$ cat config.mk
export PLATFORM = asap7
export DESIGN_NAME = q_issue_queue_flat
export DESIGN_NICKNAME = d
export VERILOG_FILES = /design/src/rtl/q_issue_if.sv /design/src/rtl/q_issue_queue.sv /design/src/flat_wrapper.sv
export SDC_FILE = /design/constraint.sdc
export NUM_CORES = 2
export LEC_CHECK = 0
export BUFFER_PORTS_ARGS = -buffer_cell BUFx4_ASAP7_75t_R
export CAP_MARGIN = 0
export CORE_ASPECT_RATIO = 0.6
export CORE_UTILIZATION = 44
export CORNER = BC
export CTS_BUF_LIST = BUFx16f_ASAP7_75t_R
export DETAILED_ROUTE_END_ITERATION = 7
export PLACE_DENSITY = 0.69
export SYNTH_ARGS = -nofsm -noshare
export SYNTH_HDL_FRONTEND = slang
export SYNTH_SLANG_ARGS = --single-unit
export TNS_END_PERCENT = 5
$ cat constraint.sdc
# times in ps, capacitances in fF
create_clock -name clk -period 1130 [get_ports clk]
set_clock_uncertainty 10 [all_clocks]
set_input_delay 56.5 -clock clk [delete_from_list [all_inputs] [get_ports clk]]
set_output_delay 56.5 -clock clk [all_outputs]
set_load 1 [all_outputs]
$ cat src/rtl/q_issue_if.sv
// Instruction capture bus from classical_ctrl plus the timed issue handshake to the back end.
interface q_issue_if;
    logic [63:0] q_inst;
    logic        q_inst_valid;
    logic [1:0]  q_kind;
    logic        q_time_write;
    logic [63:0] q_time_reg;
    logic [63:0] o_inst;
    logic [1:0]  o_kind;
    logic        o_valid;
    logic        i_ready;

    modport master (
        output q_inst, q_inst_valid, q_kind, q_time_write, q_time_reg, i_ready,
        input  o_inst, o_kind, o_valid
    );

    modport slave (
        input  q_inst, q_inst_valid, q_kind, q_time_write, q_time_reg, i_ready,
        output o_inst, o_kind, o_valid
    );
endinterface

$ cat src/rtl/q_issue_queue.sv
// Timed issue queue: tags each captured instruction with the running QWAIT schedule
// and releases it once the run timer reaches that tag.
//   state  | meaning
//   S_IDLE | timer held at 0, queue fills, nothing issues
//   S_RUN  | timer counts, due head entries issue
//   S_DONE | program ended and everything drained
module q_issue_queue #(
    parameter int DEPTH = 16,
    parameter int TS_W  = 32
) (
    input  logic                       clk,
    input  logic                       rst,
    input  logic                       i_start,
    input  logic                       i_flush,
    input  logic                       i_prog_end,
    q_issue_if.slave                   io_q,
    output logic                       o_full,
    output logic                       o_empty,
    output logic [$clog2(DEPTH+1)-1:0] o_count,
    output logic [TS_W-1:0]            o_timeline,
    output logic                       o_overflow,
    output logic                       o_late,
    output logic                       o_done
);
    localparam int AW = $clog2(DEPTH);
    localparam int CW = $clog2(DEPTH + 1);
    localparam logic [CW-1:0]   FULL_CNT = CW'(DEPTH);
    localparam logic [TS_W-1:0] HALF     = {1'b1, {(TS_W-1){1'b0}}};

    typedef enum logic [1:0] {S_IDLE, S_RUN, S_DONE} state_t;
    state_t r_state, w_state_nxt;

    logic [63:0]     r_mem_inst [DEPTH];
    logic [1:0]      r_mem_kind [DEPTH];
    logic [TS_W-1:0] r_mem_tag  [DEPTH];
    logic [AW-1:0]   r_wr_ptr, r_rd_ptr;
    logic [CW-1:0]   r_count;
    logic [TS_W-1:0] r_t_now, r_t_sched;
    logic            r_end_pend;
    logic [63:0]     r_out_inst;
    logic [1:0]      r_out_kind;
    logic            r_out_valid, r_overflow, r_late;

    logic [TS_W-1:0] w_sched_nxt, w_head_tag, w_head_age, w_sched_age;
    logic w_empty, w_full, w_head_due, w_sched_due, w_pop, w_push, w_drop;
    logic w_done_cond, w_restart;

    // A same-cycle QWAIT already counts towards the tag of a simultaneous push.
    assign w_sched_nxt = io_q.q_time_write ? r_t_sched + io_q.q_time_reg[TS_W-1:0] : r_t_sched;
    assign w_head_tag  = r_mem_tag[r_rd_ptr];
    assign w_head_age  = r_t_now - w_head_tag;
    assign w_sched_age = r_t_now - r_t_sched;
    // Wrap-safe due test: the age is non-negative when its MSB is clear.
    assign w_head_due  = w_head_age < HALF;
    assign w_sched_due = w_sched_age < HALF;

    assign w_empty     = (r_count == '0);
    assign w_full      = (r_count == FULL_CNT);
    assign w_pop       = (r_state == S_RUN) && !w_empty && w_head_due && (!r_out_valid || io_q.i_ready);
    assign w_push      = io_q.q_inst_valid && (!w_full || w_pop);
    assign w_drop      = io_q.q_inst_valid && w_full && !w_pop;
    assign w_done_cond = r_end_pend && w_empty && !r_out_valid && w_sched_due;

    always_ff @(posedge clk) begin
        if (!rst) r_state <= S_IDLE;
        else      r_state <= w_state_nxt;
    end

    always_comb begin
        w_state_nxt = r_state;
        w_restart   = 1'b0;
        if (i_flush) begin
            w_state_nxt = S_IDLE;
        end else begin
            case (r_state)
                S_IDLE: if (i_start) w_state_nxt = S_RUN;
                S_RUN:  if (w_done_cond) w_state_nxt = S_DONE;
                S_DONE: if (i_start) begin
                    w_state_nxt = S_RUN;
                    w_restart   = 1'b1;
                end
                default: w_state_nxt = S_IDLE;
            endcase
        end
    end

    always_ff @(posedge clk) begin
        if (w_push) begin
            r_mem_inst[r_wr_ptr] <= io_q.q_inst;
            r_mem_kind[r_wr_ptr] <= io_q.q_kind;
            r_mem_tag[r_wr_ptr]  <= w_sched_nxt;
        end
    end

    always_ff @(posedge clk) begin
        if (!rst) begin
            r_wr_ptr    <= '0;
            r_rd_ptr    <= '0;
            r_count     <= '0;
            r_t_now     <= '0;
            r_t_sched   <= '0;
            r_end_pend  <= 1'b0;
            r_out_inst  <= '0;
            r_out_kind  <= '0;
            r_out_valid <= 1'b0;
            r_overflow  <= 1'b0;
            r_late      <= 1'b0;
        end else if (i_flush) begin
            r_wr_ptr    <= '0;
            r_rd_ptr    <= '0;
            r_count     <= '0;
            r_t_now     <= '0;
            r_t_sched   <= '0;
            r_end_pend  <= 1'b0;
            r_out_inst  <= '0;
            r_out_kind  <= '0;
            r_out_valid <= 1'b0;
        end else begin
            if (w_push) r_wr_ptr <= r_wr_ptr + 1'b1;
            if (w_pop)  r_rd_ptr <= r_rd_ptr + 1'b1;
            if (w_push && !w_pop)      r_count <= r_count + 1'b1;
            else if (w_pop && !w_push) r_count <= r_count - 1'b1;

            r_t_sched <= w_restart ? '0 : w_sched_nxt;
            if (w_restart)             r_t_now <= '0;
            else if (r_state == S_RUN) r_t_now <= r_t_now + 1'b1;

            if (w_restart)                              r_end_pend <= 1'b0;
            else if (i_prog_end && r_state != S_DONE)   r_end_pend <= 1'b1;

            if (w_pop) begin
                r_out_inst  <= r_mem_inst[r_rd_ptr];
                r_out_kind  <= r_mem_kind[r_rd_ptr];
                r_out_valid <= 1'b1;
                if (r_t_now != w_head_tag) r_late <= 1'b1;
            end else if (r_out_valid && io_q.i_ready) begin
                r_out_valid <= 1'b0;
            end

            if (w_drop) r_overflow <= 1'b1;
        end
    end

    generate
        if (TS_W < 64) begin : g_treg_unused
            logic w_unused_treg;
            assign w_unused_treg = ^io_q.q_time_reg[63:TS_W];
        end
    endgenerate

    assign io_q.o_inst  = r_out_inst;
    assign io_q.o_kind  = r_out_kind;
    assign io_q.o_valid = r_out_valid;
    assign o_full       = w_full;
    assign o_empty      = w_empty;
    assign o_count      = r_count;
    assign o_timeline   = r_t_sched;
    assign o_overflow   = r_overflow;
    assign o_late       = r_late;
    assign o_done       = (r_state == S_DONE);
endmodule

$ cat src/flat_wrapper.sv
// flat-port wrapper written by rule: the top's interface ports become plain ports
module q_issue_queue_flat 
#(
    parameter int DEPTH = 16,
    parameter int TS_W  = 32
)
  (clk, rst, i_start, i_flush, i_prog_end, o_full, o_empty, o_count, o_timeline, o_overflow, o_late, o_done, io_q_q_inst, io_q_q_inst_valid, io_q_q_kind, io_q_q_time_write, io_q_q_time_reg, io_q_i_ready, io_q_o_inst, io_q_o_kind, io_q_o_valid);
  q_issue_if io_q_i ();
  input  logic clk;
  input  logic rst;
  input  logic i_start;
  input  logic i_flush;
  input  logic i_prog_end;
  output logic o_full;
  output logic o_empty;
  output logic [$clog2(DEPTH+1)-1:0] o_count;
  output logic [TS_W-1:0] o_timeline;
  output logic o_overflow;
  output logic o_late;
  output logic o_done;
  input wire logic [$bits(io_q_i.q_inst)-1:0] io_q_q_inst;
  input wire logic [$bits(io_q_i.q_inst_valid)-1:0] io_q_q_inst_valid;
  input wire logic [$bits(io_q_i.q_kind)-1:0] io_q_q_kind;
  input wire logic [$bits(io_q_i.q_time_write)-1:0] io_q_q_time_write;
  input wire logic [$bits(io_q_i.q_time_reg)-1:0] io_q_q_time_reg;
  input wire logic [$bits(io_q_i.i_ready)-1:0] io_q_i_ready;
  output wire logic [$bits(io_q_i.o_inst)-1:0] io_q_o_inst;
  output wire logic [$bits(io_q_i.o_kind)-1:0] io_q_o_kind;
  output wire logic [$bits(io_q_i.o_valid)-1:0] io_q_o_valid;
  assign io_q_i.q_inst = io_q_q_inst;
  assign io_q_i.q_inst_valid = io_q_q_inst_valid;
  assign io_q_i.q_kind = io_q_q_kind;
  assign io_q_i.q_time_write = io_q_q_time_write;
  assign io_q_i.q_time_reg = io_q_q_time_reg;
  assign io_q_i.i_ready = io_q_i_ready;
  assign io_q_o_inst = io_q_i.o_inst;
  assign io_q_o_kind = io_q_i.o_kind;
  assign io_q_o_valid = io_q_i.o_valid;
  q_issue_queue #(.DEPTH(DEPTH), .TS_W(TS_W)) u_core (.clk(clk), .rst(rst), .i_start(i_start), .i_flush(i_flush), .i_prog_end(i_prog_end), .io_q(io_q_i), .o_full(o_full), .o_empty(o_empty), .o_count(o_count), .o_timeline(o_timeline), .o_overflow(o_overflow), .o_late(o_late), .o_done(o_done));
endmodule
* Word level (Yosys, flattened, before mapping)
Memories as Yosys holds them, arrays and structs flattened. A register that Yosys moved wholly into a read port is not among the register bits.
Index checks and enable logic that the tools add are counted.
** Operators by class
- $add $sub $neg :: 8
- Multiply operators :: 0
- Divide/modulo/power cells :: 0
- Order comparisons :: 2
- Eq/ne operators :: 7
- Shifts and indexed selects :: 0
- Multiplexer cells :: 15
- Bitwise logic cells :: 2
- Reductions and logical operators :: 30
** Operators by type and width (count)
- < comparator 32 bit, second input constant :: 2
- subtractor 32 bit :: 2
- adder 32 x 1 -> 32 bit, second input constant :: 1
- adder 32 bit :: 1
- 2-to-1 mux 32 bit :: 1
- != test 32 bit :: 1
- logical AND 1 bit :: 13
- 2-to-1 mux 5 bit :: 2
- adder 4 x 1 -> 4 bit, second input constant :: 2
- 2-to-1 mux 4 bit :: 2
- 2-to-1 mux 1 bit :: 7
- adder 5 x 1 -> 5 bit, second input constant :: 1
- == test 5 bit, second input constant :: 1
- logical NOT 1 bit :: 5
- logical NOT 5 bit :: 1
- subtractor 5 x 1 -> 5 bit, second input constant :: 1
- 2-to-1 mux 2 bit :: 2
- != test 2 x 1 -> 1 bit, second input constant :: 2
- case mux 2 bit (2 select lines) :: 1
- AND reduction 2 bit :: 2
- nonzero test 2 bit :: 2
- OR reduction 2 bit :: 2
- AND reduction 3 bit :: 1
- OR reduction 3 bit :: 1
- 6 further kinds :: 8
** Storage, ports and cells
- Register bits after elaboration :: 83
- Latch bits :: 0
- Bits in writable memories :: 1568
- ROM bits :: 0
- Bits of input ports :: 138
- Output and inout port bits :: 109
- Word-level logic and storage cells :: 77
- Memories kept :: 3
** Memory list
- u_core.r_mem_inst :: depth 16, bits a word 64, rd ports 1, clocked after Yosys merged registers in 1, write ports 1, line q_issue_queue.sv:33 : logic [63:0] r_mem_inst [DEPTH];
- u_core.r_mem_tag :: depth 16, bits a word 32, rd ports 1, clocked after Yosys merged registers in 1, write ports 1, line q_issue_queue.sv:35 : logic [TS_W-1:0] r_mem_tag [DEPTH];
- u_core.r_mem_kind :: depth 16, bits a word 2, rd ports 1, clocked after Yosys merged registers in 1, write ports 1, line q_issue_queue.sv:34 : logic [1:0] r_mem_kind [DEPTH];

* Longest topological paths before layout
- Word-level depth :: 11
- Mapped depth :: 24
- Depth with buffers taken out :: 19

* Least setup slack after synthesis
OpenSTA, ideal clock, no wires.
- Kind :: reg2reg
- Start point :: register with a tool-made name
- End point :: register u_core.r_count[3], in the netlist u_core.o_count[3]
- Setup time :: 15.0 ps
- Arrival time :: 477.3 ps
- Data required time :: 1105.0 ps
- Path slack :: 627.6 ps
- Stages on the path, launching flop included :: 23
- Buffers on the path :: 3
- Period minus slack after synthesis :: 502.4 ps
- Cells stage by stage :: DFFHQNx1 BUFx4f BUFx4f AND2x2 AO21x1 AO22x1 AND3x1 OR5x1 OR5x1 OR5x1 OAI22x1 OAI21x1 OA211x2 BUFx3 NAND2x1 INVx1 MAJx2 FAx1 INVx1 OA21x2 AO21x1 XNOR2x2 AND2x2
** RTL lines
- to (signal assigned) :: line q_issue_queue.sv:121 : if (w_push && !w_pop) r_count <= r_count + 1'b1;
- to (signal assigned) :: line q_issue_queue.sv:122 : else if (w_pop && !w_push) r_count <= r_count - 1'b1;
- to (decl) :: line q_issue_queue.sv:37 : logic [CW-1:0] r_count;

==> impl_summary.log <==
[metrics] result of the run: finished with violations
[metrics] violations in the final reports: slew limit
[metrics] Switching Share: about a quarter
[metrics] delay-heaviest family, CP: compound AO/OA/AOI/OAI gates
[metrics] mean area per synthesized cell: between 0.1 and 0.15 µm²
[metrics] per-cell via count in the routed design: approximately 8.5
[metrics] register-to-register path setup slack: about 160 ps
[metrics] post-CTS setup buffers: 0
[metrics] clock share of power: 31.2%
[metrics] flip-flop and latch area: 502 µm²
[metrics] Die Span Y: 42.2 µm
[metrics] total congestion overflow: 0
[metrics] TritonCTS Buffers: 82
[metrics] worst hold path startpoint: io_q_q_inst[4]
[metrics] CTS tree: built
[metrics] detailed-router iteration count before antenna repair: 4
[metrics] area enclosed by the die boundary: between 0.002 and 0.003 mm²
[metrics] clock tree buffer depth: 3
[metrics] Max rail drop VDD: 0.00169 V
[metrics] depth of the CTS H-tree: 3
[metrics] fraction of final layout cells with drive strength greater than 1: 26.0%
[metrics] number of buffers and inverters on the critical path: 2
[metrics] Worst Hold Path Cells: 3
[metrics] detailed-route wire length per cell: 2.93 µm
[metrics] library cell with the highest instance count after synthesis: AO21x1_ASAP7_75t_R
[metrics] RSZ-0062 raised after global routing: no
[metrics] placed wire-length estimate: 16300 µm
[metrics] Post-Synthesis Cells: 9475
[metrics] Setup crit end kind: flip-flop
[metrics] die boundary width: 69.0 µm
[metrics] maximum number of pins on one net before global-route repair: roughly 150
[metrics] Worst Hold Endpoint: u_core.r_mem_inst[0][4]
[metrics] sequential area share after synthesis: 42.3%
[metrics] I/O Pins: 247
[metrics] number of design rule violations left after detail routing: 0
[metrics] post-synth cell types: 43
[metrics] Vias: 83200
[metrics] Slew Limit Headroom: -15.7%
[metrics] Post-Syn Nets: 9615
[metrics] Core ar.: 0.00268 mm²
[metrics] r2r worst-path depth: 16
[metrics] cells along the critical path: BUFx6f, AND2x2, AO21x1, AO22x1, OA211x2, AOI211x1, AND4x1, AND4x1, OA211x2, OA21x2, OA211x2, AO21x2, NOR3x2, BUFx6f, NOR2x1, AO21x1
[metrics] area share of the largest cell type after synthesis: 42.3%
[metrics] total power divided by cell area: roughly 4200 mW/mm²
[metrics] number of non-filler instances in the completed layout: 9783
[metrics] final total negative setup slack: 0 ps
[metrics] wire length the detailed router placed on M2: 11800 µm
[metrics] type of the worst min-delay path: in -> reg
[metrics] count of filler cells inserted in the layout: about 12000
[metrics] leading register cell type out of synthesis: DFFHQNx1_ASAP7_75t_R
[metrics] M3 Wirelength: 12900 µm
[metrics] cell repeated most along the worst path: OA211x2_ASAP7_75t_R
[metrics] last weighted congestion value of the routability-driven placer: around 0.56
[metrics] global router's overall resource usage: between 10 and 15%
[metrics] actual slew at the worst max-slew pin: between 300 and 400 ps
[metrics] required time of the critical path: 1187 ps
[metrics] netlist area before placement: roughly 0.0012 mm²
[metrics] share of power burned in registers: 52.9%
[metrics] initial core utilization: roughly 44%
[metrics] arrival time reported for the critical path endpoint: 1029 ps
[metrics] standard-cell rows: 148
[metrics] sort of element at the start of the critical path: flip-flop
[metrics] worst setup slack after layout: 158 ps
[metrics] internal power: ~3800 µW
[metrics] Antenna diodes: 0
[metrics] period utilization: 86.0%
[metrics] M4 layer wire length in the routed design: 3450 µm
[metrics] total clock sinks: 1721
[metrics] first-pass GRT wire length: 42100 µm
[metrics] Worst R2R End: u_core.r_mem_inst[3][19]
[metrics] final hold viol count: 0
[metrics] relative contribution of combinational cells to total power: 15.9%
[metrics] drt total wl: 28700 µm
[metrics] placement-stage worst setup slack: roughly 240 ps
[metrics] max capacitance violation total: 0
[metrics] Clk Latency, worst-skew pair: 84 ps
[metrics] number of global-route vias before repair: 72800
[metrics] area of combinational cells with multiple inputs: about 600 µm²
[metrics] total of buffers placed on input and output ports: 214
[metrics] Max Freq: 1030 MHz
[metrics] top cell types by occurrence after synthesis: AO21x1_ASAP7_75t_R (1884), DFFHQNx1_ASAP7_75t_R (1721), NOR2x1_ASAP7_75t_R (1084)
[metrics] final-stage net count: 9414
[metrics] largest stage delay on the critical path: 117 ps
[metrics] leading post-synthesis cells by cell area: DFFHQNx1_ASAP7_75t_R (42%), AO21x1_ASAP7_75t_R (14%), NOR2x1_ASAP7_75t_R (8.0%)
[metrics] Worst-path clk slew: 17 ps
[metrics] leakage power: between 0.7 and 0.8 µW
[metrics] number of pins exceeding their max-slew limit in the final report: 121
[metrics] Psw: 1340 µW
[metrics] warnings from Yosys: 1
[metrics] critical path's slowest cell: NOR3x2_ASAP7_75t_R
[metrics] Final Setup Violations: 0
[metrics] buffer cell driving the clock tree root: BUFx16f_ASAP7_75t_R
[metrics] fraction of the core area covered by cells at the end of the flow: ~46%
[metrics] Seq cells post-synth: 1721
[metrics] Setup Crit Path Kind: reg -> reg
[metrics] share of synthesized registers carrying an async set or reset: 0%
[metrics] Iter 0 DRT Violations: approximately 1900
[metrics] layout-stage area growth over the synthesis result: 3.23%
[metrics] Placed Cells: 9436
[metrics] time the worst path needs with I/O delays and setup: 972 ps
[metrics] remaining antenna violation count after routing: 0
[metrics] Yosys top cell by area: DFFHQNx1_ASAP7_75t_R
[metrics] maximum fanout count along the critical path: about 110
[power by group through the flow]
stage	registers [µW]	clock network (µW)	logic [µW]
after floorplan	2760	0	710
after global placement	2770	0	774
after detailed placement	2770	0	785
after CTS	2700	1600	808
after global routing	2710	1660	849
final	2700	1590	813
[stage by stage]
| step | total power [µW] | area, µm² | hold slack, ps |
|---|---|---|---|
| finish | 5110 | 1220 | 13.0 |
| global route | 5220 | 1220 | 7.25 |
| CTS | 5110 | 1220 | 0.159 |
| detailed placement | 3560 | 1170 | 26.9 |
| global placement | 3540 | 1170 | 26.4 |
| floorplan | 3470 | 1190 | 25.1 |
[cell usage in the layout, fill, tap and decap left out, types with 61 or more instances in the layout]
cell / n
AO21x1_ASAP7_75t_R: 1883
DFFHQNx1_ASAP7_75t_R: 1715
NOR2x1_ASAP7_75t_R: 1084
AND2x2_ASAP7_75t_R: 820
INVx1_ASAP7_75t_R: 685
NAND2x1_ASAP7_75t_R: 639
OA211x2_ASAP7_75t_R: 588
OR3x1_ASAP7_75t_R: 337
BUFx4_ASAP7_75t_R: 214
AND3x1_ASAP7_75t_R: 208
BUFx2_ASAP7_75t_R: 199
OR2x2_ASAP7_75t_R: 115
OAI21x1_ASAP7_75t_R: 95
BUFx16f_ASAP7_75t_R: 91
XNOR2x2_ASAP7_75t_R: 83
AO22x1_ASAP7_75t_R: 80
BUFx3_ASAP7_75t_R: 61
[worst min-delay path: cells and delay by family]
kind / cells / cell delay, ps
AO/OA/AOI/OAI: 1 / 19
buffers and inverters: 2 / 36
[worst max-delay path by stage]
stage	start	cells past startpoint	endpoint
final	flip-flop	16	u_core.r_mem_inst[3][19]
after global routing	flip-flop	16	u_core.r_mem_inst[8][6]
after CTS	flip-flop	15	u_core.r_mem_inst[3][19]
after detailed placement	flip-flop	15	u_core.r_mem_inst[3][14]
after global placement	flip-flop	15	u_core.r_mem_inst[3][19]
after floorplan	flip-flop	22	u_core.o_count[3]
[kinds of logic after synthesis]
logic type      count (synthesis)  share of synthesized area [%]
fa+ha+maj                      38                          0.433
simple gates                 3308                           24.8
compound gates               2813                           23.4
xor+xnor                      100                           1.35
flops                        1721                           42.3
buf+inv                      1495                           7.69
[per-layer routing]
metal  vias to the layer above  part of all wire, %  track usage, %
M3                        5635                   45            21.5
M6                           0                    0               0
M5                           2                  2.0            1.55
M7                           -                    0               0
M2                       46200                   41            29.8
M1                       31000                    -               -
M4                         418                   12            2.47
[cell type report]
cell class	instances	area share (%)
flip-flops and latches	1721	41.0
inverters	682	2.45
clock inverters	58	0.520
clock buffers	89	2.33
multi-input cells	6259	48.5
repair buffers	528	4.08
well taps	446	1.06
[state kept, by name, indices dropped and copies added, names as in the netlist, 2 cells and up, named ones only]
signal / flops
u_core.r_rd_ptr: 4
u_core.r_mem_tag: 512
u_core.r_wr_ptr: 4
u_core.r_t_now: 32
u_core.io_q.o_inst: 64
u_core.o_count: 5
u_core.r_state: 2
u_core.r_mem_kind: 32
u_core.r_mem_inst: 1024
u_core.o_timeline: 32
u_core.io_q.o_kind: 2
[timing repair]
action,in CTS,in global routing
hold buffers,199,0
resized for setup,0,0
hold endpoints to repair,1045,0
Note: power is estimated with default switching activity, not from simulation.
